[config.mk]
export PLATFORM = ihp-sg13g2
export DESIGN_NAME = input_debounce_flat
export DESIGN_NICKNAME = d
export VERILOG_FILES = /design/src/rtl/input_debounce_if.sv /design/src/rtl/input_debounce.sv /design/src/flat_wrapper.sv
export SDC_FILE = /design/constraint.sdc
export NUM_CORES = 1
export LEC_CHECK = 0
export BUFFER_PORTS_ARGS = -buffer_cell sg13g2_buf_1
export CAP_MARGIN = 30
export CORE_ASPECT_RATIO = 1.5
export CORE_MARGIN = 35
export CORE_UTILIZATION = 50
export DETAILED_ROUTE_END_ITERATION = 7
export MAX_ROUTING_LAYER = Metal4
export PLACE_DENSITY = 0.78
export SYNTH_ARGS = -nofsm -noshare
export SYNTH_HDL_FRONTEND = slang
export SYNTH_SLANG_ARGS = --single-unit
[constraint.sdc]
create_clock -name clk -period 1.2 [get_ports clk]
set_input_delay 0.12 -clock clk [delete_from_list [all_inputs] [get_ports clk]]
set_output_delay 0.12 -clock clk [all_outputs]
set_load 0.005 [all_outputs]
[src/rtl/input_debounce_if.sv]
// input_debounce_if: raw board inputs toward the debouncer and the clean levels and pulses it returns
interface input_debounce_if;
    logic [4:0] btn_raw;
    logic [7:0] sw_raw;
    logic [4:0] btn_db;
    logic [7:0] sw_db;
    logic [4:0] btn_press;
    logic [4:0] btn_release;
    logic [7:0] sw_change;
    modport master (
        output btn_raw, sw_raw,
        input  btn_db, sw_db, btn_press, btn_release, sw_change
    );
    modport slave (
        input  btn_raw, sw_raw,
        output btn_db, sw_db, btn_press, btn_release, sw_change
    );
endinterface

[src/rtl/input_debounce.sv]
// input_debounce: per-bit synchronizer, stability counter and edge-pulse generator for 5 buttons and 8 switches
module input_debounce #(
    parameter int SYNC_STAGES     = 2,
    parameter int DEBOUNCE_CYCLES = 12500,
    parameter bit BTN_ACTIVE_LOW  = 1'b0,
    parameter bit SW_ACTIVE_LOW   = 1'b0
) (
    input logic clk,
    input logic rst_n,
    input_debounce_if.slave bus
);
    localparam int N  = 13;
    localparam int CW = DEBOUNCE_CYCLES < 2 ? 1 : $clog2(DEBOUNCE_CYCLES + 1);
    logic [N-1:0] raw, pre, stable, stable_nx;
    logic [SYNC_STAGES-2:0][N-1:0] chain;
    logic [4:0] press, release_q;
    logic [7:0] sw_chg;
    assign raw = {bus.sw_raw ^ {8{SW_ACTIVE_LOW}}, bus.btn_raw ^ {5{BTN_ACTIVE_LOW}}};
    assign pre = chain[SYNC_STAGES-2];
    always_ff @(posedge clk) begin
        if (!rst_n) begin
            chain <= '0;
        end else begin
            chain[0] <= raw;
            for (int k = 1; k < SYNC_STAGES - 1; k++) chain[k] <= chain[k-1];
        end
    end
    generate
        if (DEBOUNCE_CYCLES == 0) begin : g_bypass
            // the stable register doubles as the last synchronizer stage
            assign stable_nx = pre;
        end else begin : g_count
            localparam logic [CW-1:0] LAST = CW'(DEBOUNCE_CYCLES - 1);
            logic [N-1:0] sync, hit;
            logic [N-1:0][CW-1:0] cnt;
            always_ff @(posedge clk) begin
                if (!rst_n) begin
                    sync <= '0;
                    cnt  <= '0;
                end else begin
                    sync <= pre;
                    for (int i = 0; i < N; i++)
                        cnt[i] <= (sync[i] == stable[i] || cnt[i] == LAST) ? '0 : cnt[i] + 1'b1;
                end
            end
            always_comb begin
                hit = '0;
                for (int i = 0; i < N; i++) hit[i] = cnt[i] == LAST;
            end
            assign stable_nx = stable ^ ((sync ^ stable) & hit);
        end
    endgenerate
    always_ff @(posedge clk) begin
        if (!rst_n) begin
            stable    <= '0;
            press     <= '0;
            release_q <= '0;
            sw_chg    <= '0;
        end else begin
            stable    <= stable_nx;
            press     <= stable_nx[4:0] & ~stable[4:0];
            release_q <= ~stable_nx[4:0] & stable[4:0];
            sw_chg    <= stable_nx[12:5] ^ stable[12:5];
        end
    end
    assign bus.btn_db      = stable[4:0];
    assign bus.sw_db       = stable[12:5];
    assign bus.btn_press   = press;
    assign bus.btn_release = release_q;
    assign bus.sw_change   = sw_chg;
endmodule

[src/flat_wrapper.sv]
// flat-port wrapper written by rule: the top's interface ports become plain ports
module input_debounce_flat 
#(
    parameter int SYNC_STAGES     = 2,
    parameter int DEBOUNCE_CYCLES = 12500,
    parameter bit BTN_ACTIVE_LOW  = 1'b0,
    parameter bit SW_ACTIVE_LOW   = 1'b0
)
  (clk, rst_n, bus_btn_raw, bus_sw_raw, bus_btn_db, bus_sw_db, bus_btn_press, bus_btn_release, bus_sw_change);
  input_debounce_if bus_i ();
  input logic clk;
  input logic rst_n;
  input wire logic [$bits(bus_i.btn_raw)-1:0] bus_btn_raw;
  input wire logic [$bits(bus_i.sw_raw)-1:0] bus_sw_raw;
  output wire logic [$bits(bus_i.btn_db)-1:0] bus_btn_db;
  output wire logic [$bits(bus_i.sw_db)-1:0] bus_sw_db;
  output wire logic [$bits(bus_i.btn_press)-1:0] bus_btn_press;
  output wire logic [$bits(bus_i.btn_release)-1:0] bus_btn_release;
  output wire logic [$bits(bus_i.sw_change)-1:0] bus_sw_change;
  assign bus_i.btn_raw = bus_btn_raw;
  assign bus_i.sw_raw = bus_sw_raw;
  assign bus_btn_db = bus_i.btn_db;
  assign bus_sw_db = bus_i.sw_db;
  assign bus_btn_press = bus_i.btn_press;
  assign bus_btn_release = bus_i.btn_release;
  assign bus_sw_change = bus_i.sw_change;
  input_debounce #(.SYNC_STAGES(SYNC_STAGES), .DEBOUNCE_CYCLES(DEBOUNCE_CYCLES), .BTN_ACTIVE_LOW(BTN_ACTIVE_LOW), .SW_ACTIVE_LOW(SW_ACTIVE_LOW)) u_core (.clk(clk), .rst_n(rst_n), .bus(bus_i));
endmodule
==> results of run 1 <==
-- metal layers --
metal / GRT usage / vias to the layer above
Metal3: 0.0655 / 122
Metal4: 0.00118 / 0
Metal1: - / 4515
Metal2: 0.140 / 3331
Metal5: - / -
-- layout by cell type, fill, tap and decap left out, types with 10 or more instances in the layout --
cell type / netlist / final
nor3_1: 65 / 64
nand4_1: 62 / 62
dlygate4sd3_1: 0 / 13
nand3_1: 39 / 39
dfrbpq_1: 239 / 239
or4_1: 10 / 10
a21oi_1: 13 / 13
tiehi: 1 / 239
nor2_1: 218 / 218
inv_1: 59 / 60
buf_8: 10 / 10
nand2_1: 58 / 58
and4_1: 20 / 20
nor4_1: 37 / 37
and2_1: 38 / 38
o21ai_1: 19 / 19
buf_16: 0 / 32
xnor2_1: 126 / 126
nor2_2: 10 / 10
xor2_1: 56 / 56
buf_1: 42 / 103
-- metrics by stage --
step / power, uW / hold WS (ns) / cells
global placement: 11200 / 0.251 / 1450
CTS: 17900 / 0.00693 / 1504
global route: 18200 / 0.164 / 1509
finish: 17800 / 0.174 / 1509
detailed placement: 11200 / 0.251 / 1450
floorplan: 11100 / 0.211 / 1437
-- critical path, delay by kind of cell (launching register included) --
family | cells | cell delay (ns)
flip-flops | 1 | 0.24
AO/OA/AOI/OAI | 1 | 0.19
AND/OR/NAND/NOR | 3 | 0.40
buffers and inverters | 1 | 0.21
-- flip-flops by register name, indices dropped and copies added, names as in the netlist --
signal	flops
u_core.stable	13
u_core.g_count.cnt	182
u_core.bus.btn_release	5
u_core.bus.sw_change	8
u_core.chain	13
u_core.bus.btn_press	5
u_core.g_count.sync	13
-- logic make-up after synthesis --
| group | share of synthesized area |
|---|---|
| xor+xnor | 0.125 |
| other cells | 0.000342 |
| flops | 0.552 |
| simple gates | 0.244 |
| compound gates | 0.0179 |
| buf+inv | 0.0607 |
-- area by class of cell --
cell class	count	area (sq um)
tie cells	239	1730
repair buffers	127	1080
inverters	59	321
clock inverters	1	5.44
clock buffers	41	1660
multi-input cells	803	8210
flip-flops and latches	239	11700
fillers	2086	16600
-- how the worst max path moves through the flow --
stage | cells after the start | slack (ns) | start | endpoint
after floorplan | 6 | 0.20 | u_core.g_count.cnt[159]$_SDFF_PP0_ | u_core.g_count.cnt[165]$_SDFF_PP0_
after global placement | 5 | 0.12 | u_core.g_count.cnt[42]$_SDFF_PP0_ | u_core.g_count.cnt[52]$_SDFF_PP0_
after detailed placement | 5 | 0.03 | u_core.g_count.cnt[42]$_SDFF_PP0_ | u_core.g_count.cnt[52]$_SDFF_PP0_
after CTS | 5 | 0.03 | u_core.g_count.cnt[42]$_SDFF_PP0_ | u_core.g_count.cnt[52]$_SDFF_PP0_
after global routing | 5 | -0.02 | u_core.g_count.cnt[172]$_SDFF_PP0_ | u_core.g_count.cnt[172]$_SDFF_PP0_
final | 5 | 0.04 | u_core.g_count.cnt[172]$_SDFF_PP0_ | u_core.g_count.cnt[173]$_SDFF_PP0_
-- power groups by stage --
| stage | sequential, uW | clock (uW) | combinational, uW |
|---|---|---|---|
| 2_1_floorplan | 10900 | 0 | 174 |
| 3_3_place_gp | 11000 | 0 | 198 |
| 3_5_place_dp | 11000 | 0 | 199 |
| 4_1_cts | 10900 | 6780 | 225 |
| 5_1_grt | 10900 | 7040 | 274 |
| 6_report | 10900 | 6650 | 235 |
-- repair_timing --
item,4_1_cts,5_1_grt
setup endpoints to repair,0,28
gates resized for setup,0,4
endpoints found under the hold margin,12,1
hold buffers,12,1
setup buffers,0,4
==> impl_metrics.ini, run 1 <==
[critical_path]
cp_slowest_cell = dfrbpq_1
crit_path_end_kind = register
critical_path_peak_fanout = 6
critical_path.max_stage_delay_ns = 0.24
data_required_critical_path_ns = 1.37
timing.setup.critical_path_class = register to register
worstSetupStartpointType = register
crit_arrival_ns = 1.32
crit-reg2reg-launch = u_core.g_count.cnt[172]$_SDFF_PP0_
timing.rr.end = u_core.g_count.cnt[173]$_SDFF_PP0_
timing.reg2reg.worst_path_depth = 5
crit_path_cell_trace = nor2b_2 > nand4_1 > o21ai_1 > buf_1 > nor2_2
setup_slack_of_the_most_critical_reg_to_reg_path_ns = 0.04

[timing]
slew_headroom = 0.879
post-route-worst-setup-slack_ns = 0.0439
setup_tns_ns = 0
worst-slew-pin-transition_ns = 0.303
finalCriticalPeriod_ns = 1.16
timing.fmax_mhz = 865
drv_fanout = 0
final_min_period_over_clock_period = 0.963
report.final.slew_viol_count = 0
timing_hold_violations_final = 0
finClkSkew_ns = 0.00857
report.final.setup_viol = 0

[power]
power_frac_clock = 0.374
comb_power_share = 0.013
ir_drop_v = 0.0116
p_per_area_nw_per_um2 = 718
static_power_due_to_leakage_uw = 1.16
seq_power_share = 0.612
net_switching_uw = 2420
p_sw_frac = 0.136
cellInternalPower_uw = 15300

[synth]
yosys.area.top_type_share = 0.552
synth-seq-cells = 239
syn_area_sq_um = 21200
synth-main-ff-cell = dfrbpq_1
seq_area_frac_synth = 0.552
netlist.top_cell.by_area = dfrbpq_1
postSynthCellCount = 1199
yosys-top-cells-count = 239 x dfrbpq_1, 218 x nor2_1, 126 x xnor2_1
yosys-top-cells-area = dfrbpq_1 55%, xnor2_1 8.6%, nor2_1 7.5%
yosysUniqueCellTypes = 28
yosys_warnings = 1
leading_cell_type_by_number_of_instances_after_synthesis = dfrbpq_1
synth_area_per_cell_sq_um = 17.7

[finish]
fraction_of_final_layout_cells_with_drive_strength_greater_than_1 = 0.0431
fin_area_sq_um = 24700
antenna-diode-count = 0
finalNetCount = 1523
synthToLayoutAreaGrowth_pct = 16.6
utilization = 0.599

[route]
detail_route.drc_violations = 0
metal3_wirelength_mm = 10.6
drt-pass1-iter-count = 4
viasPerCell = 5.28
detail_route.wirelength.metal2_mm = 17.9
drt-total-wl_mm = 29.1
detail_route.wl_per_cell_microns = 19.3
drt-initial-drc-count = 359
top_layer_used = Metal4
ant_nets = 0
metal4_wl_post_dr_microns = 591
num_vias = 7968

[min_path]
hold_start = rst_n
hold_path_end = u_core.g_count.sync[9]$_SDFF_PN0_
worstHoldPathCells = 3
worst_hold_path_type = input pin to register

[place]
dpl-instance-area_sq_um = 22800
routability_driven_placement_congestion_ratio = 0.603
place.detailed.hpwl_mm = 21.9
detailedPlace.worstSlack_ns = 0.0350
port-buffer-count = 45

[floorplanning]
floorplan.die.height_microns = 322
start_util = 0.514
taps = 0
die_area_sq_um = 76700
ios = 46
die_w_microns = 238
num_rows = 65
core_region_area_sq_um = 41300

[grt]
globalRoute.totalOverflow = 0
largest_net_degree_at_the_start_of_global_routing = 9
grt_pass1_wl_mm = 47.5
grt_pass1_vias = 7915
grt_util_all_layers = 0.0686
grt_antenna_before_repair = 0

[cts]
cts-buffers-inserted = 39
cts_buffer_depth = 3
clock_root_buffer = buf_8
clock_tree.htree_level_count = 3
clk-insertion-delay-late_ns = 0.29
cts_tree = built
total_clock_sinks = 239
cts.clk_slew.worst_paths_ns = 0.02

[job]
cap_violations = 0

[status]
outcome = finished clean
No activity file was read; power rests on OpenSTA's default activity.
==> run 2: changes to the inputs <==
==> constraint.sdc (replaced) <==
create_clock -name clk -period 1.2 [get_ports clk]
set_input_delay 0.06 -clock clk [delete_from_list [all_inputs] [get_ports clk]]
set_output_delay 0.06 -clock clk [all_outputs]
set_load 0.005 [all_outputs]
==> run 2 against run 1 <==
Net effect:
- clock power is essentially flat
- critical path depth is the same
- first-iteration DRC count grew 18%
- count of clock-buffer cells in the layout is the same
- sequential cell count is the same
- largest power group unchanged
- highest routed layer unchanged
==> impl_metrics.ini, run 2 (synthesis results as in run 1) <==
[route]
drt-pass1-iter-count = 4
drt-total-wl_mm = 29.3
ant_nets = 0
viasPerCell = 5.25
drt-initial-drc-count = 422
detail_route.drc_violations = 0
num_vias = 7898
detail_route.wl_per_cell_microns = 19.5

[critical_path]
crit_path_end_kind = register
crit_path_cell_trace = nand4_1 > nor3_1 > a21o_1 > buf_2 > nor2_1
setup_slack_of_the_most_critical_reg_to_reg_path_ns = 0.04
crit_family = simple AND/OR/NAND/NOR gates
cp_slowest_cell = dfrbpq_1
crit_arrival_ns = 1.32
critical_path_buf_inv_count = 1
worstSetupStartpointType = register
critical_path.max_stage_delay_ns = 0.25
critical_path_peak_fanout = 6
data_required_critical_path_ns = 1.37
timing.setup.critical_path_class = register to register

[cts]
total_clock_sinks = 239
clock_tree.htree_level_count = 3
clk-insertion-delay-late_ns = 0.29
clock_root_buffer = buf_8
cts.clk_slew.worst_paths_ns = 0.02
cts_tree = built
cts-buffers-inserted = 39
cts_buffer_depth = 3

[floorplanning]
die_w_microns = 238
num_rows = 65
die_area_sq_um = 76700
floorplan.die.height_microns = 322
core_region_area_sq_um = 41300
ios = 46
taps = 0
start_util = 0.514

[finish]
max_flop_register = u_core.g_count.cnt
synthToLayoutAreaGrowth_pct = 16.4
finalNetCount = 1519
fill_cells = 2103
most-common-layout-cells = 239 x dfrbpq_1, 239 x tiehi, 218 x nor2_1, 126 x xnor2_1, 101 x buf_1
combined_flip_flop_and_latch_cell_area_sq_um = 11700
fraction_of_final_layout_cells_with_drive_strength_greater_than_1 = 0.0419
largest_reg_flops = 182
multi_input_area_sq_um = 8200
antenna-diode-count = 0

[grt]
grt_pass1_wl_mm = 48.3
grt_util_all_layers = 0.0703
grt_pass1_vias = 7890
grt_antenna_before_repair = 0
largest_net_degree_at_the_start_of_global_routing = 9
globalRoute.totalOverflow = 0

[min_path]
worst_hold_path_type = input pin to register

[status]
outcome = finished clean

[power]
ir_drop_v = 0.00906
seq_power_share = 0.612
net_switching_uw = 2410
cellInternalPower_uw = 15300
comb_power_share = 0.013
p_sw_frac = 0.136
power_frac_clock = 0.374
static_power_due_to_leakage_uw = 1.16
p_per_area_nw_per_um2 = 720

[timing]
drv_fanout = 0
timing_hold_violations_final = 0
worst-slew-pin-transition_ns = 0.309
final_min_period_over_clock_period = 0.963
grt_setup_unrepaired = yes
timing.fmax_mhz = 865
final.hold.worst_slack_ns = 0.0988
report.final.setup_viol = 0
finalCriticalPeriod_ns = 1.16
slew_headroom = 0.877
finClkSkew_ns = 0.00575
post-route-worst-setup-slack_ns = 0.0444
setup_tns_ns = 0
report.final.slew_viol_count = 0

[place]
routability_driven_placement_congestion_ratio = 0.605
port-buffer-count = 45
place.detailed.hpwl_mm = 22.2
detailedPlace.worstSlack_ns = 0.0570

[job]
cap_violations = 0
run 2: cell count changes in the layout (fill, tap and decap cells not counted):
cell    previous run  this run
a21o_1             7         6
a21o_2             0         1
buf_1            103       101
buf_2              9         8
buf_4              1         0
nor3_1            64        65
nor3_2             1         0
run 2: cell type report:
class                      instances  area share
multi-input combinational        803       0.332
inverter                          59      0.0130
sequential                       239       0.474
clock inverter                     1    0.000221
timing repair buffer             123      0.0422
clock buffer                      41      0.0674
tie                              239      0.0703
run 2: worst min-delay path, cell delays in order:
cell and delay [ns]:
buf_1 0.12, nand2_1 0.12, nor2_1 0.05
run 2: final timing paths:
check,start,to,cells past startpoint
hold reg to reg,u_core.chain[1]$_SDFF_PN0_,u_core.g_count.sync[1]$_SDFF_PN0_,1
setup / recovery,u_core.g_count.cnt[99]$_SDFF_PP0_,u_core.g_count.cnt[110]$_SDFF_PP0_,5
setup reg to reg,u_core.g_count.cnt[99]$_SDFF_PP0_,u_core.g_count.cnt[110]$_SDFF_PP0_,5
hold / removal,rst_n,u_core.g_count.cnt[112]$_SDFF_PP0_,3
run 2: through the flow:
step	power, uW	cell area (sq um)	utilization	instances
2_1_floorplan	11100	22900	-	1437
3_3_place_gp	11200	22800	0.552	1448
3_5_place_dp	11200	22800	0.552	1448
4_1_cts	17900	24700	0.597	1503
5_1_grt	18200	24700	0.598	1505
6_report	17800	24700	0.598	1505
run 2: power groups by stage:
stage / logic (uW) / registers (uW) / clock network, uW
floorplan: 174 / 10900 / 0
global placement: 193 / 11000 / 0
detailed placement: 196 / 11000 / 0
CTS: 223 / 10900 / 6780
global route: 270 / 10900 / 7050
finish: 232 / 10900 / 6650
run 2: what timing repair did:
action / 4_1_cts / 5_1_grt
gates resized for setup: 0 / 3
hold buffers: 13 / 0
endpoints found under the setup margin: 0 / 24
endpoints found under the hold margin: 13 / 0
setup buffers: 0 / 2
run 2: routing by layer:
| metal | vias to the layer above | GRT usage | wire, microns |
|---|---|---|---|
| Metal2 | 3303 | 0.146 | 18100 |
| Metal5 | - | - | 0 |
| Metal1 | 4501 | - | - |
| Metal4 | 0 | 0 | 500 |
| Metal3 | 94 | 0.0661 | 10700 |
==> run 3: changes to the inputs <==
Settings changed: CAP_MARGIN 30 to unset, RECOVER_POWER set to 50.
==> run 3 against run 2 <==
Net effect:
- worst hold slack barely moved
- critical path depth did not move
- design area about the same
- routed wire length hardly changed
- count of clock-buffer cells in the layout stayed put
- register-to-register slack is essentially flat
- critical path type unchanged
- clock skew about the same
- sequential share of layout area about the same
- final cell count is the same
- largest cell class unchanged
- sequential cell count unchanged
==> impl_metrics.ini, run 3 (synthesis results as in run 1) <==
[timing]
finClkSkew_ns = 0.00570
final_min_period_over_clock_period = 0.963
drv_fanout = 0
worst-slew-pin-transition_ns = 0.309
finalCriticalPeriod_ns = 1.16
setup_tns_ns = 0
slew_headroom = 0.877
timing_hold_violations_final = 0
report.final.setup_viol = 0
report.final.slew_viol_count = 0
timing.fmax_mhz = 865
grt_setup_unrepaired = yes

[job]
cap_violations = 0

[grt]
global_route_track_usage_on_metal3 = 0.0661
grt_util_all_layers = 0.0703
grt_pass1_wl_mm = 48.3
grt_pass1_vias = 7890
gr-usage-metal4 = 0
globalRoute.totalOverflow = 0
grt-busiest-layer = Metal2
grt_antenna_before_repair = 0
groute.layer.metal2.usage = 0.146
largest_net_degree_at_the_start_of_global_routing = 9

[power]
p_per_area_nw_per_um2 = 720
static_power_due_to_leakage_uw = 1.16
total_power_uw = 17800
ir_drop_v = 0.00906

[place]
place.detailed.hpwl_mm = 22.2
routability_driven_placement_congestion_ratio = 0.605
dpl.cell_count = 1448
port-buffer-count = 45
dpl-instance-area_sq_um = 22800

[route]
detail_route.drc_violations = 0
viasPerCell = 5.25
detail_route.wl_per_cell_microns = 19.5
drt-total-wl_mm = 29.3
drt-pass1-iter-count = 4
ant_nets = 0
drt-initial-drc-count = 423
num_vias = 7894

[floorplanning]
ios = 46
taps = 0
floorplan.die.height_microns = 322
die_area_sq_um = 76700
die_w_microns = 238
num_rows = 65
start_util = 0.514
core_region_area_sq_um = 41300

[critical_path]
crit_path_start = u_core.g_count.cnt[99]$_SDFF_PP0_
timing.reg2reg.worst_path_depth = 5
crit_arrival_ns = 1.32
timing.rr.end = u_core.g_count.cnt[110]$_SDFF_PP0_
critical_path_peak_fanout = 6
crit_path_end_kind = register
timing.setup.critical_path_class = register to register
worstSetupStartpointType = register
setup_slack_of_the_most_critical_reg_to_reg_path_ns = 0.04
crit-reg2reg-launch = u_core.g_count.cnt[99]$_SDFF_PP0_
data_required_critical_path_ns = 1.37

[cts]
cts.clk_slew.worst_paths_ns = 0.02
total_clock_sinks = 239
clock_tree.htree_level_count = 3
cts-buffers-inserted = 39
clk-insertion-delay-late_ns = 0.29
clock_root_buffer = buf_8
cts_buffer_depth = 3
cts_tree = built

[finish]
finalNetCount = 1519
fin_area_sq_um = 24700
antenna-diode-count = 0
synthToLayoutAreaGrowth_pct = 16.4
fill_cells = 2104
max_flop_register = u_core.g_count.cnt
most-common-layout-cells = 239 x dfrbpq_1, 239 x tiehi, 218 x nor2_1, 126 x xnor2_1, 101 x buf_1
multi_input_area_sq_um = 8200
combined_flip_flop_and_latch_cell_area_sq_um = 11700
non_filler_instances = 1505
fraction_of_final_layout_cells_with_drive_strength_greater_than_1 = 0.0412
largest_reg_flops = 182

[min_path]
hold_start = rst_n
hold_path_end = u_core.g_count.cnt[112]$_SDFF_PP0_
worst_hold_path_type = input pin to register
worstHoldPathCells = 3

[status]
outcome = finished clean
==> run 3: worst max path at each step <==
stage	endpoint	slack (ns)	cells after the start
4_1_cts	u_core.g_count.cnt[94]$_SDFF_PP0_	0.04	5
3_5_place_dp	u_core.g_count.cnt[108]$_SDFF_PP0_	0.06	5
5_1_grt	u_core.g_count.cnt[110]$_SDFF_PP0_	-0.009	5
3_3_place_gp	u_core.g_count.cnt[81]$_SDFF_PP0_	0.13	5
6_report	u_core.g_count.cnt[110]$_SDFF_PP0_	0.04	5
2_1_floorplan	u_core.g_count.cnt[165]$_SDFF_PP0_	0.20	6
==> run 3: final cells by class <==
class / instances / area share
Timing Repair Buffer: 123 / 0.0422
Clock inverter: 1 / 0.000221
Sequential cell: 239 / 0.475
Multi-Input combinational cell: 803 / 0.332
Tie cell: 239 / 0.0703
Clock buffer: 41 / 0.0674
Inverter: 59 / 0.0130
==> run 3: layer usage <==
metal | share of wire | wire (microns) | vias up
Metal1 | - | - | 4501
Metal2 | 0.62 | 18100 | 3302
Metal3 | 0.37 | 10700 | 91
Metal4 | 0.017 | 485 | 0
Metal5 | 0 | 0 | -
==> run 3: where the power goes <==
group          internal, uW  switching [uW]
sequential            10900            25.1
combinational          71.7             160
clock                  4420            2230
==> run 3: critical path, stage by stage, from the launching register on <==
cell	delay, ns
dfrbpq_1	0.25
nand4_1	0.20
nor3_1	0.18
a21o_1	0.22
buf_2	0.14
nor2_1	0.05
==> run 3: stage by stage <==
step / hold WS, ns / utilization / setup slack [ns]
floorplan: 0.151 / - / 0.202
global route: 0.0988 / 0.598 / -0.00898
CTS: 0.0912 / 0.597 / 0.0355
finish: 0.0988 / 0.598 / 0.0443
global placement: 0.210 / 0.552 / 0.133
detailed placement: 0.212 / 0.552 / 0.0570
==> run 3: what timing repair did <==
item                       CTS  global route
setup buffers                0             2
setup endpoints to repair    0            24
hold buffers                13             0
hold endpoints to repair    13             0
resized for setup            0             3
